===== src/rtl/line_scan_encoder_pkg.sv =====
// Shared types and constants for the line scan encoder: FSM states,
// the "no line" channel code and the number of panel lines.
package line_scan_encoder_pkg;

    localparam int NUM_LINES = 7;

    localparam logic [2:0] CH_NONE = 3'b000;

    typedef enum logic [1:0] {
        IDLE,
        DEBOUNCE,
        VALID,
        RELEASE
    } state_t;

endpackage


===== src/rtl/line_sync.sv =====
// Two-stage synchronizer for the raw panel lines. Both stages clear on the
// asynchronous reset, so a line that is still held is seen again as a new press.
module line_sync
    import line_scan_encoder_pkg::*;
#(
    parameter int WIDTH = NUM_LINES
) (
    input  logic             clk,
    input  logic             rst,
    input  logic [WIDTH-1:0] d,
    output logic [WIDTH-1:0] q
);

    logic [WIDTH-1:0] meta;

    always_ff @(posedge clk or posedge rst) begin
        if (rst) begin
            meta <= '0;
            q    <= '0;
        end else begin
            meta <= d;
            q    <= meta;
        end
    end

endmodule


===== src/rtl/line_scan_encoder.sv =====
// Debounced priority encoder for seven panel lines. A press must hold the same
// pattern for DEB_CYCLES samples; the code is held until acknowledged.
module line_scan_encoder
    import line_scan_encoder_pkg::*;
#(
    parameter int DEB_CYCLES = 4
) (
    input  logic                 clk,
    input  logic                 rst,
    input  logic [NUM_LINES-1:0] L,
    input  logic                 ack,
    output logic                 V,
    output logic [2:0]           Ch,
    output logic                 MULTI
);

    localparam logic [7:0]           CNT_LAST = 8'(DEB_CYCLES - 1);
    localparam logic [NUM_LINES-1:0] LINE_ONE = NUM_LINES'(1);

    logic [NUM_LINES-1:0] sL;
    logic [NUM_LINES-1:0] cand;
    logic [7:0]           cnt;
    logic [2:0]           enc_ch;
    logic                 enc_multi;
    state_t               state;

    line_sync #(
        .WIDTH (NUM_LINES)
    ) u_sync (
        .clk (clk),
        .rst (rst),
        .d   (L),
        .q   (sL)
    );

    // Walking from the top line down lets the lowest set line win.
    always_comb begin
        enc_ch = CH_NONE;
        for (int i = NUM_LINES - 1; i >= 0; i--) begin
            if (cand[i]) begin
                enc_ch = 3'(i + 1);
            end
        end
    end

    assign enc_multi = (cand & (cand - LINE_ONE)) != '0;

    always_ff @(posedge clk or posedge rst) begin
        if (rst) begin
            state <= IDLE;
            cnt   <= '0;
            cand  <= '0;
            V     <= 1'b0;
            Ch    <= CH_NONE;
            MULTI <= 1'b0;
        end else begin
            case (state)
                IDLE: begin
                    if (sL != '0) begin
                        cand  <= sL;
                        cnt   <= '0;
                        state <= DEBOUNCE;
                    end
                end
                DEBOUNCE: begin
                    if (sL != cand) begin
                        cnt   <= '0;
                        state <= IDLE;
                    end else if (cnt == CNT_LAST) begin
                        state <= VALID;
                        V     <= 1'b1;
                        Ch    <= enc_ch;
                        MULTI <= enc_multi;
                    end else begin
                        cnt <= cnt + 8'd1;
                    end
                end
                VALID: begin
                    if (ack) begin
                        state <= RELEASE;
                        cnt   <= '0;
                        V     <= 1'b0;
                        Ch    <= CH_NONE;
                        MULTI <= 1'b0;
                    end
                end
                RELEASE: begin
                    // Any active line restarts the release count, so bounces
                    // cannot sneak a second code out of one press.
                    if (sL != '0) begin
                        cnt <= '0;
                    end else if (cnt == CNT_LAST) begin
                        cnt   <= '0;
                        state <= IDLE;
                    end else begin
                        cnt <= cnt + 8'd1;
                    end
                end
                default: begin
                    state <= IDLE;
                end
            endcase
        end
    end

endmodule


===== config.mk =====
export PLATFORM = ihp-sg13g2
export DESIGN_NAME = line_scan_encoder
export DESIGN_NICKNAME = d
export VERILOG_FILES = /design/src/rtl/line_scan_encoder_pkg.sv /design/src/rtl/line_sync.sv /design/src/rtl/line_scan_encoder.sv
export SDC_FILE = /design/constraint.sdc
export NUM_CORES = 1
export LEC_CHECK = 0
export BUFFER_PORTS_ARGS = -buffer_cell sg13g2_buf_1
export CORE_MARGIN = 20
export CORE_UTILIZATION = 58
export CTS_CLUSTER_SIZE = 5
export DETAILED_ROUTE_END_ITERATION = 16
export GPL_ROUTABILITY_DRIVEN = 1
export GPL_TIMING_DRIVEN = 1
export PLACE_DENSITY_LB_ADDON = 0.05
export SKIP_CTS_REPAIR_TIMING = 1
export SYNTH_ARGS = -nofsm -noshare
export SYNTH_HDL_FRONTEND = slang
export SYNTH_SLANG_ARGS = --single-unit

===== constraint.sdc =====
create_clock -name clk -period 1.37 [get_ports clk]
set_input_delay 0.3425 -clock clk [delete_from_list [all_inputs] [get_ports clk]]
set_output_delay 0.3425 -clock clk [all_outputs]
set_load 0.01 [all_outputs]

==> results of run 1 <==
-- metrics by stage --
stage / worst slack [ns] / setup TNS [ns] / cell area [um^2] / utilization, %
after floorplan: 0.1944 / 0 / 2994 / -
after global placement: 0.1313 / 0 / 3186 / 65.47
after detailed placement: 0.09370 / 0 / 3186 / 65.47
after CTS: 0.06938 / 0 / 3339 / 68.61
after global routing: -0.01339 / -0.01339 / 3348 / 68.79
final: 0.09254 / 0 / 3348 / 68.79
-- layout make-up --
| cell class | instances | area, um^2 | share of cell area [%] |
|---|---|---|---|
| multi-input combinational | 104 | 1132 | 33.82 |
| inverter | 11 | 59.88 | 1.789 |
| clock inverter | 4 | 21.77 | 0.6504 |
| sequential | 36 | 1764 | 52.68 |
| clock buffer | 9 | 130.6 | 3.902 |
| timing repair buffer | 30 | 239.5 | 7.154 |
-- logic make-up after synthesis --
kind of cell | count (synthesis) | synth area share (%)
and+or+nand+nor | 53 | 17.09
buffers and inverters | 14 | 3.273
xor gates and xnor gates | 11 | 5.334
AOI/OAI and AO/OA | 34 | 11.75
DFF | 36 | 58.91
muxes | 6 | 3.637
-- sequential cells by signal (all words and copies together), names as in the netlist --
| signal | cells |
|---|---|
| u_sync.q | 7 |
| cnt | 8 |
| u_sync.meta | 7 |
| MULTI | 1 |
| cand | 7 |
| Ch | 3 |
| state | 2 |
| V | 1 |
-- layer usage --
metal	track usage [%]	vias up
Metal1	-	647
Metal2	13.97	549
Metal3	7.908	40
Metal4	0.2747	0
Metal5	0	-
-- placed cells by master, fill, tap and decap left out, drive strengths merged, types with 3 or more instances in the layout --
cell    instances
nor2            7
nor4            4
or2             3
nor2b           5
xnor2           5
dfrbpq         36
nand3           5
a21oi          10
xor2            6
a22oi           4
nand2          12
a21o            7
nor3            4
or4             3
mux2            6
buf            39
nand4           3
inv            15
o21ai          11
-- power by group --
group,internal [mW],switching [mW]
combinational,0.207,0.220
clock,0.249,0.230
sequential,1.57,0.0977
total,2.02,0.547
-- worst paths after layout --
path / to / from / slack [ns]
worst max register to register: cnt[1] / cand[6] / 0.09
min in group asynchronous: u_sync.meta[6] / rst / 0.42
worst min-delay path: u_sync.q[6] / u_sync.meta[6] / 0.19
worst min register to register: u_sync.q[6] / u_sync.meta[6] / 0.19
worst max-delay path: cnt[1] / cand[6] / 0.09
max in group asynchronous: Ch[1] / rst / 0.66
==> metrics.md, run 1 <==
| Metric | Value |
|---|---|
| Status | `finished, final reports clean` |
| Clock transition at path regs | `0.04 ns` |
| Max rail drop VDD | `6.334 mV` |
| Ys Warns | `1` |
| Worst path max stage delay | `0.29 ns` |
| FF-to-FF path depth | `5` |
| Clk sinks | `36` |
| Leakage Power | `114.0 nW` |
| Final hold vios | `0` |
| Syn nets | `164` |
| Initial antenna violation count | `0` |
| 1st-iter DRT viols | `88` |
| Num ports | `15` |
| Worst Setup Path Type | `reg2reg` |
| DR pass1 iterations | `4` |
| Final HPWL DP | `3291 um` |
| Hold Path Class | `reg2reg` |
| Worst Path Required | `1.44 ns` |
| Final Wtd Congestion | `around 0.53` |
| Dominant synthesized flop cell | `dfrbpq_1` |
| Tapcells | `0` |
| Final WL | `4337 um` |
| CTS tree | `done` |
| DRC errors left | `0` |
| Max-cap violations | `0` |
| DIE WIDTH | `111.8 um` |
| Post-route insts no fill | `194` |
| Critical Path AT | `1.35 ns` |
| Antenna violation net count after detailed routing | `0` |
| Rows | `18` |
| Placed Instances | `180` |
| Tcrit/Tclk final | `93.25%` |
| Metal2 WL | `2264 um` |
| Metal3 wire len | `1868 um` |
| Max-slew violations | `0` |
| Slew headroom | `88.50%` |
| Yosys reg bits | `36` |
| Clock root buffer | `buf_4` |
| Die Height | `between 100 and 150 um` |
| Synth area leaders | `dfrbpq_1 59%, mux2_1 3.6%, o21ai_1 3.3%, a21oi_1 3.0%, a21o_1 3.0%` |
| Remaining global-route overflow | `0` |
| Initial Util | `61.52%` |
| PwrDens | `768.0 mW/mm^2` |
| Max-fanout violation count | `0` |
| IO buf count | `14` |
| Most frequent cell after synthesis | `dfrbpq_1` |
| Worst Max-Slew Pin Slew | `approximately 0.29 ns` |
| Seq/Total Area, Yosys | `58.91%` |
| Crit path cell chain | `xor2_1, nor4_1, nand3_1, buf_1, a221oi_1` |
| DR WL Metal4 | `204 um` |
| Core area | `0.004866 mm^2` |
| Top Metal Used | `Metal4` |
| Die area | `0.01251 mm^2` |
| Crit path time final | `1.277 ns` |
| Via/cell ratio | `6.371` |
| Clock latency on the worst-skew pair | `0.22 ns` |
| Layout filler cell count | `approximately 230` |
| CP bufs+invs | `1` |
| Synthesized cell area | `0.002994 mm^2` |
| Vias in the first global route | `1220` |
| Routed vias | `1236` |
| Critical path depth in cells | `5` |
| Netlist cell types | `28` |
| Final setup viols | `0` |
| Maximum clock rate | `0.7828 GHz` |
| Crit end category | `register` |
| Clock buffer count from CTS | `9` |
| Crit start category | `register` |
| H-tree depth | `3` |
| Worst hold path depth | `0` |
| Largest fanout on the critical path | `5` |
| First-pass GRT wire length | `7207 um` |
| Mean area per synthesized cell | `a little under 20 um^2` |
| Syn Inst Count | `154` |
| Ant diodes | `0` |
| WL/cell | `approximately 22 um` |
| Largest net degree at the start of global routing | `9` |
| Final #Nets | `202` |
| Yosys top cell area share | `approximately three fifths` |
| Share of cells above drive strength 1 | `8.763%` |
| Fin Hold WS | `0.1935 ns` |
| Clock Path Buffers | `2` |
| CP max stage cell | `nor4_1` |
| GRT Overall Usage | `5.322%` |
| Synth area leader | `dfrbpq_1` |
| Most frequent cells after synthesis | `36 x dfrbpq_1, 11 x inv_1, 11 x nand2_1, 11 x o21ai_1, 10 x a21oi_1` |
| Area Growth Syn to Fin | `11.82%` |
| Total power | `about 2.6 mW` |
| Post-route clock skew | `~0.0040 ns` |
| Largest delay contributor family on the critical path | `simple AND/OR/NAND/NOR gates` |
Note: power is estimated with default switching activity, not from simulation.
==> inputs of run 2 (changes only) <==
--- a/config.mk
+++ b/config.mk
@@ -7,7 +7,8 @@
 export LEC_CHECK = 0
 export BUFFER_PORTS_ARGS = -buffer_cell sg13g2_buf_1
 export CORE_MARGIN = 20
-export CORE_UTILIZATION = 58
+export CORE_UTILIZATION = 59
+export CTS_BUF_LIST = sg13g2_buf_8
 export CTS_CLUSTER_SIZE = 5
 export DETAILED_ROUTE_END_ITERATION = 16
 export GPL_ROUTABILITY_DRIVEN = 1
==> run 2 against run 1 <==
Register-to-register slack gained 0.05 ns. Cell count shrank 2.1%. Clock skew shrank 0.0016 ns. Clock power grew 60%. Count of clock-buffer cells in the layout is the same. Total power grew 11%. Flip-flop and latch count is the same. Utilization grew 1.6 points. First-iteration DRC count shrank 10%. Sequential power is essentially flat. Largest power group unchanged. Highest routed layer unchanged.
==> metrics.md, run 2 (same netlist as run 1, synthesis figures left out) <==
| Metric | Value |
|---|---|
| Status | `finished, final reports clean` |
| Dpl cell area | `0.003168 mm^2` |
| Tapcells | `0` |
| First-pass GRT wire length | `between 7000 and 8000 um` |
| Initial antenna violation count | `0` |
| Int Power | `between 2 and 2.5 mW` |
| Crit end category | `register` |
| Hold Path Class | `reg2reg` |
| Crit start category | `register` |
| H-tree depth | `3` |
| Clock buffer count from CTS | `9` |
| Via/cell ratio | `6.305` |
| RSZ-0062 raised after global routing | `no` |
| GRT Overall Usage | `5.410%` |
| Maximum clock rate | `0.8130 GHz` |
| Crit path time final | `1.230 ns` |
| Final hold vios | `0` |
| Max rail drop VDD | `9.484 mV` |
| Largest register FFs | `8` |
| Clock root buffer | `buf_8` |
| Final WL | `4263 um` |
| Switching share of power | `20.71%` |
| Initial Util | `approximately three fifths` |
| Clock Power Share | `26.9%` |
| Worst Path Required | `1.40 ns` |
| CTS tree | `done` |
| Core area | `~0.0048 mm^2` |
| Ant diodes | `0` |
| Rows | `18` |
| Most common cell after layout, fill and taps aside | `dfrbpq_1` |
| Post-route clock skew | `0.002358 ns` |
| IO buf count | `14` |
| PwrDens | `~840 mW/mm^2` |
| Comb pwr share | `14.1%` |
| Critical Path AT | `1.25 ns` |
| Tcrit/Tclk final | `89.78%` |
| Remaining global-route overflow | `0` |
| Num ports | `15` |
| Area Growth Syn to Fin | `13.64%` |
| Worst path max stage delay | `about 0.24 ns` |
| Leakage Power | `roughly 110 nW` |
| Clk sinks | `36` |
| Routed vias | `1198` |
| Worst Setup Path Type | `reg2reg` |
| Vias in the first global route | `about 1200` |
| Slew headroom | `90.85%` |
| Most frequent cells in the layout | `36 x dfrbpq_1, 24 x buf_1, 15 x inv_1` |
| Die Height | `111.2 um` |
| Clock transition at path regs | `about 0.03 ns` |
| WL/cell | `22.44 um` |
| Pre-CTS setup slack | `around 0.14 ns` |
| Share of cells above drive strength 1 | `7.895%` |
| Max-fanout violation count | `0` |
| Sw power | `0.5905 mW` |
| Clock Path Buffers | `2` |
| Antenna violation net count after detailed routing | `0` |
| Final Wtd Congestion | `0.5247` |
| Die area | `0.01237 mm^2` |
| Setup TNS Final | `0 ns` |
| Sequential fraction of design power | `between 50% and 60%` |
| 1st-iter DRT viols | `79` |
| DR pass1 iterations | `4` |
| Largest net degree at the start of global routing | `9` |
| Final HPWL DP | `roughly 3200 um` |
| Final Instance Area | `0.003402 mm^2` |
| Final worst setup slack | `between 0.1 and 0.15 ns` |
| Clock latency on the worst-skew pair | `0.17 ns` |
| Final setup viols | `0` |
| Top reg by flops | `cnt` |
| Max-cap violations | `0` |
| CP max stage cell | `nor4_1` |
| Largest fanout on the critical path | `5` |
| DRC errors left | `0` |
| Worst Max-Slew Pin Slew | `about 0.23 ns` |
| Final #Nets | `198` |
| Crit path cell chain | `xor2_1, nor4_1, nand3_1, buf_1, a221oi_1` |
| Max-slew violations | `0` |
| DIE WIDTH | `111.2 um` |
==> run 2: power groups by stage <==
| stage | registers [mW] | clock network [mW] | logic (mW) |
|---|---|---|---|
| after CTS | 1.68 | 0.787 | 0.398 |
| after global placement | 1.69 | 0 | 0.387 |
| after global routing | 1.70 | 0.833 | 0.440 |
| after floorplan | 1.66 | 0 | 0.318 |
| after detailed placement | 1.69 | 0 | 0.394 |
| final | 1.68 | 0.767 | 0.402 |
==> run 2: layout make-up <==
cell class	count	area (um^2)
clock buffer	9	212.3
clock inverter	4	21.77
fill	226	1432
inverter	11	59.88
multi-input combinational	104	1132
sequential	36	1764
timing repair buffer	26	212.3
==> run 2: worst max-delay path, delay by kind of cell, from the launching register on <==
family	cells	cell delay (ns)
buffers and inverters	1	0.15
xor gates and xnor gates	1	0.13
AOI/OAI and AO/OA	1	0.14
DFF	1	0.21
and+or+nand+nor	2	0.45
==> run 2: through the flow <==
stage          total power, mW  hold slack [ns]  util, %  cells
4_1_cts                  2.866           0.1922    70.38    190
2_1_floorplan            1.979           0.1836        -    154
5_1_grt                  2.971           0.1984    70.38    190
3_5_place_dp             2.085           0.1862    65.54    177
6_report                 2.851           0.1906    70.38    190
3_3_place_gp             2.073           0.1843    65.54    177
==> run 2: routing by layer <==
| metal | routed length (um) | vias up | share of wire, % | global-route usage [%] |
|---|---|---|---|---|
| Metal1 | - | 644 | - | - |
| Metal2 | 2284 | 537 | 54 | 14.23 |
| Metal3 | 1878 | 17 | 44 | 8.207 |
| Metal4 | 100 | 0 | 2.3 | 0 |
| Metal5 | 0 | - | 0 | 0 |
==> run 2: path summary, 6_finish.rpt <==
path                           startpoint          end  slack [ns]  depth (start not counted)
max                               cand[6]       cnt[1]        0.14                          5
min                        u_sync.meta[6]  u_sync.q[6]        0.19                          0
max reg2reg                       cand[6]       cnt[1]        0.14                          5
min reg2reg                u_sync.meta[6]  u_sync.q[6]        0.19                          0
max in group asynchronous             rst     state[1]        0.56                          3
min in group asynchronous             rst       cnt[5]        0.51                          2
==> inputs of run 3 (changes only) <==
--- a/config.mk
+++ b/config.mk
@@ -5,12 +5,11 @@
 export SDC_FILE = /design/constraint.sdc
 export NUM_CORES = 1
 export LEC_CHECK = 0
-export BUFFER_PORTS_ARGS = -buffer_cell sg13g2_buf_1
-export CORE_MARGIN = 20
-export CORE_UTILIZATION = 59
+export CORE_UTILIZATION = 62
 export CTS_BUF_LIST = sg13g2_buf_8
 export CTS_CLUSTER_SIZE = 5
 export DETAILED_ROUTE_END_ITERATION = 16
+export DONT_BUFFER_PORTS = 1
 export GPL_ROUTABILITY_DRIVEN = 1
 export GPL_TIMING_DRIVEN = 1
 export PLACE_DENSITY_LB_ADDON = 0.05
==> run 3 against run 2 <==
Hold slack worse by 0.0014 ns. Routed wire length is 3.3% higher. Utilization increased by 0.14 points. Via count is 1.7% higher. Fmax shrank 2.9%. Worst setup slack worse by 0.037 ns.
==> metrics.md, run 3 (same netlist as run 1, synthesis figures left out) <==
| Metric | Value |
|---|---|
| GRT Overall Usage | `between 6 and 7%` |
| Crit path time final | `1.267 ns` |
| Maximum clock rate | `just under 0.8 GHz` |
| Max-fanout violation count | `0` |
| Largest net degree at the start of global routing | `9` |
| Sequential fraction of design power | `58.2%` |
| Critical Path AT | `1.30 ns` |
| Hold Path Class | `reg2reg` |
| Initial antenna violation count | `0` |
| Antenna violation net count after detailed routing | `0` |
| Remaining global-route overflow | `0` |
| Largest fanout on the critical path | `6` |
| DR pass1 iterations | `4` |
| Sw power | `0.5862 mW` |
| First-pass GRT wire length | `7293 um` |
| Final hold vios | `0` |
| Worst Max-Slew Pin Slew | `0.2437 ns` |
| Most frequent cells in the layout | `35 x dfrbpq_1, 16 x buf_1, 15 x inv_1` |
| IO buf count | `0` |
| Final WL | `4402 um` |
| WL/cell | `approximately 24 um` |
| Tapcells | `0` |
| R2R setup slack | `0.10 ns` |
| Leakage Power | `106.4 nW` |
| Max-cap violations | `0` |
| Fin util | `approximately 71%` |
| Post-route insts no fill | `181` |
| Routed vias | `1218` |
| Final Instance Area | `0.003317 mm^2` |
| Comb pwr share | `15.2%` |
| Crit end category | `register` |
| Largest register FFs | `8` |
| Vias in the first global route | `1202` |
| Initial Util | `63.66%` |
| CTS tree | `done` |
| Max rail drop VDD | `12.40 mV` |
| Worst Setup Path Type | `reg2reg` |
| Placed Instances | `164` |
| Top reg by flops | `cnt` |
| Clock transition at path regs | `0.03 ns` |
| Switching share of power | `around a fifth` |
| Ant diodes | `0` |
| Metal2 WL | `2374 um` |
| Clock latency on the worst-skew pair | `0.17 ns` |
| Crit start category | `register` |
| H-tree depth | `3` |
| Most common cell after layout, fill and taps aside | `dfrbpq_1` |
| Tcrit/Tclk final | `92.48%` |
| Final Wtd Congestion | `0.5043` |
| Status | `finished, final reports clean` |
| Via/cell ratio | `6.729` |
| Die Height | `104.5 um` |
| Die area | `0.01092 mm^2` |
| Final HPWL DP | `between 3000 and 4000 um` |
| Clk sinks | `36` |
| Clock Power Share | `26.5%` |
| DIE WIDTH | `104.5 um` |
| Clock root buffer | `buf_8` |
| Rows | `18` |
| Top Metal Used | `Metal4` |
| CP startpoint | `cand[2]` |
| Dpl cell area | `0.003052 mm^2` |
| Share of cells above drive strength 1 | `8.287%` |
| Slew headroom | `between 90% and 100%` |
| FF-to-FF Start | `cand[2]` |
| Num ports | `15` |
| Worst Path Required | `1.40 ns` |
| DRC errors left | `0` |
| DR WL Metal4 | `~170 um` |
| Final worst setup slack | `roughly 0.10 ns` |
| Max-slew violations | `0` |
| Int Power | `around 2.3 mW` |
| Final #Nets | `189` |
| Pre-CTS setup slack | `0.1167 ns` |
| Clock buffer count from CTS | `9` |
| Metal3 wire len | `1853 um` |
| Post-route clock skew | `about 0.0027 ns` |
| PwrDens | `862.0 mW/mm^2` |
| Setup TNS Final | `0 ns` |
| 1st-iter DRT viols | `69` |
| Clock Path Buffers | `2` |
| Final setup viols | `0` |
| Worst Hold Launch | `u_sync.meta[1]` |
| Core area | `0.004703 mm^2` |
| Area Growth Syn to Fin | `10.79%` |
-- run 3: cell count changes in the layout (fill, tap and decap cells not counted) --
cell and delta:
buf_1 -8, buf_2 +1, buf_4 -1, buf_8 -1, dfrbpq_1 -1, dfrbpq_2 +1
-- run 3: worst paths after layout --
| path | end | cells past startpoint |
|---|---|---|
| max | cnt[6] | 6 |
| min | u_sync.q[1] | 0 |
| max reg2reg | cnt[6] | 6 |
| min reg2reg | u_sync.q[1] | 0 |
| max in group asynchronous | cand[1] | 2 |
| min in group asynchronous | cnt[5] | 1 |
-- run 3: layout make-up --
cell class | instances | area, um^2
fill | 221 | 1386
multi-input combinational | 104 | 1132
timing repair buffer | 17 | 125.2
inverter | 11 | 59.88
clock buffer | 9 | 212.3
sequential | 36 | 1765
clock inverter | 4 | 21.77
-- run 3: metal layers --
| metal | vias up | track usage (%) |
|---|---|---|
| Metal5 | - | 0 |
| Metal4 | 0 | 0 |
| Metal3 | 28 | 8.655 |
| Metal2 | 569 | 17.46 |
| Metal1 | 621 | - |
-- run 3: power by group through the flow --
stage          Clock (mW)  Combinational [mW]  Sequential, mW
2_1_floorplan           0               0.318            1.66
3_3_place_gp            0               0.414            1.67
3_5_place_dp            0               0.425            1.67
4_1_cts             0.773               0.427            1.66
5_1_grt             0.822               0.489            1.68
6_report            0.758               0.435            1.67
-- run 3: critical path, cell delays in order (launching register included) --
cell and delay [ns]:
dfrbpq_1 0.25, xnor2_1 0.12, nand4_1 0.17, o21ai_1 0.22
buf_2 0.16, nand4_1 0.13, o21ai_1 0.07
-- run 3: per-stage QoR --
step | hold slack (ns) | total power [mW]
2_1_floorplan | 0.1836 | 1.979
3_3_place_gp | 0.1852 | 2.081
3_5_place_dp | 0.1861 | 2.098
4_1_cts | 0.1912 | 2.863
5_1_grt | 0.1887 | 2.992
6_report | 0.1892 | 2.859
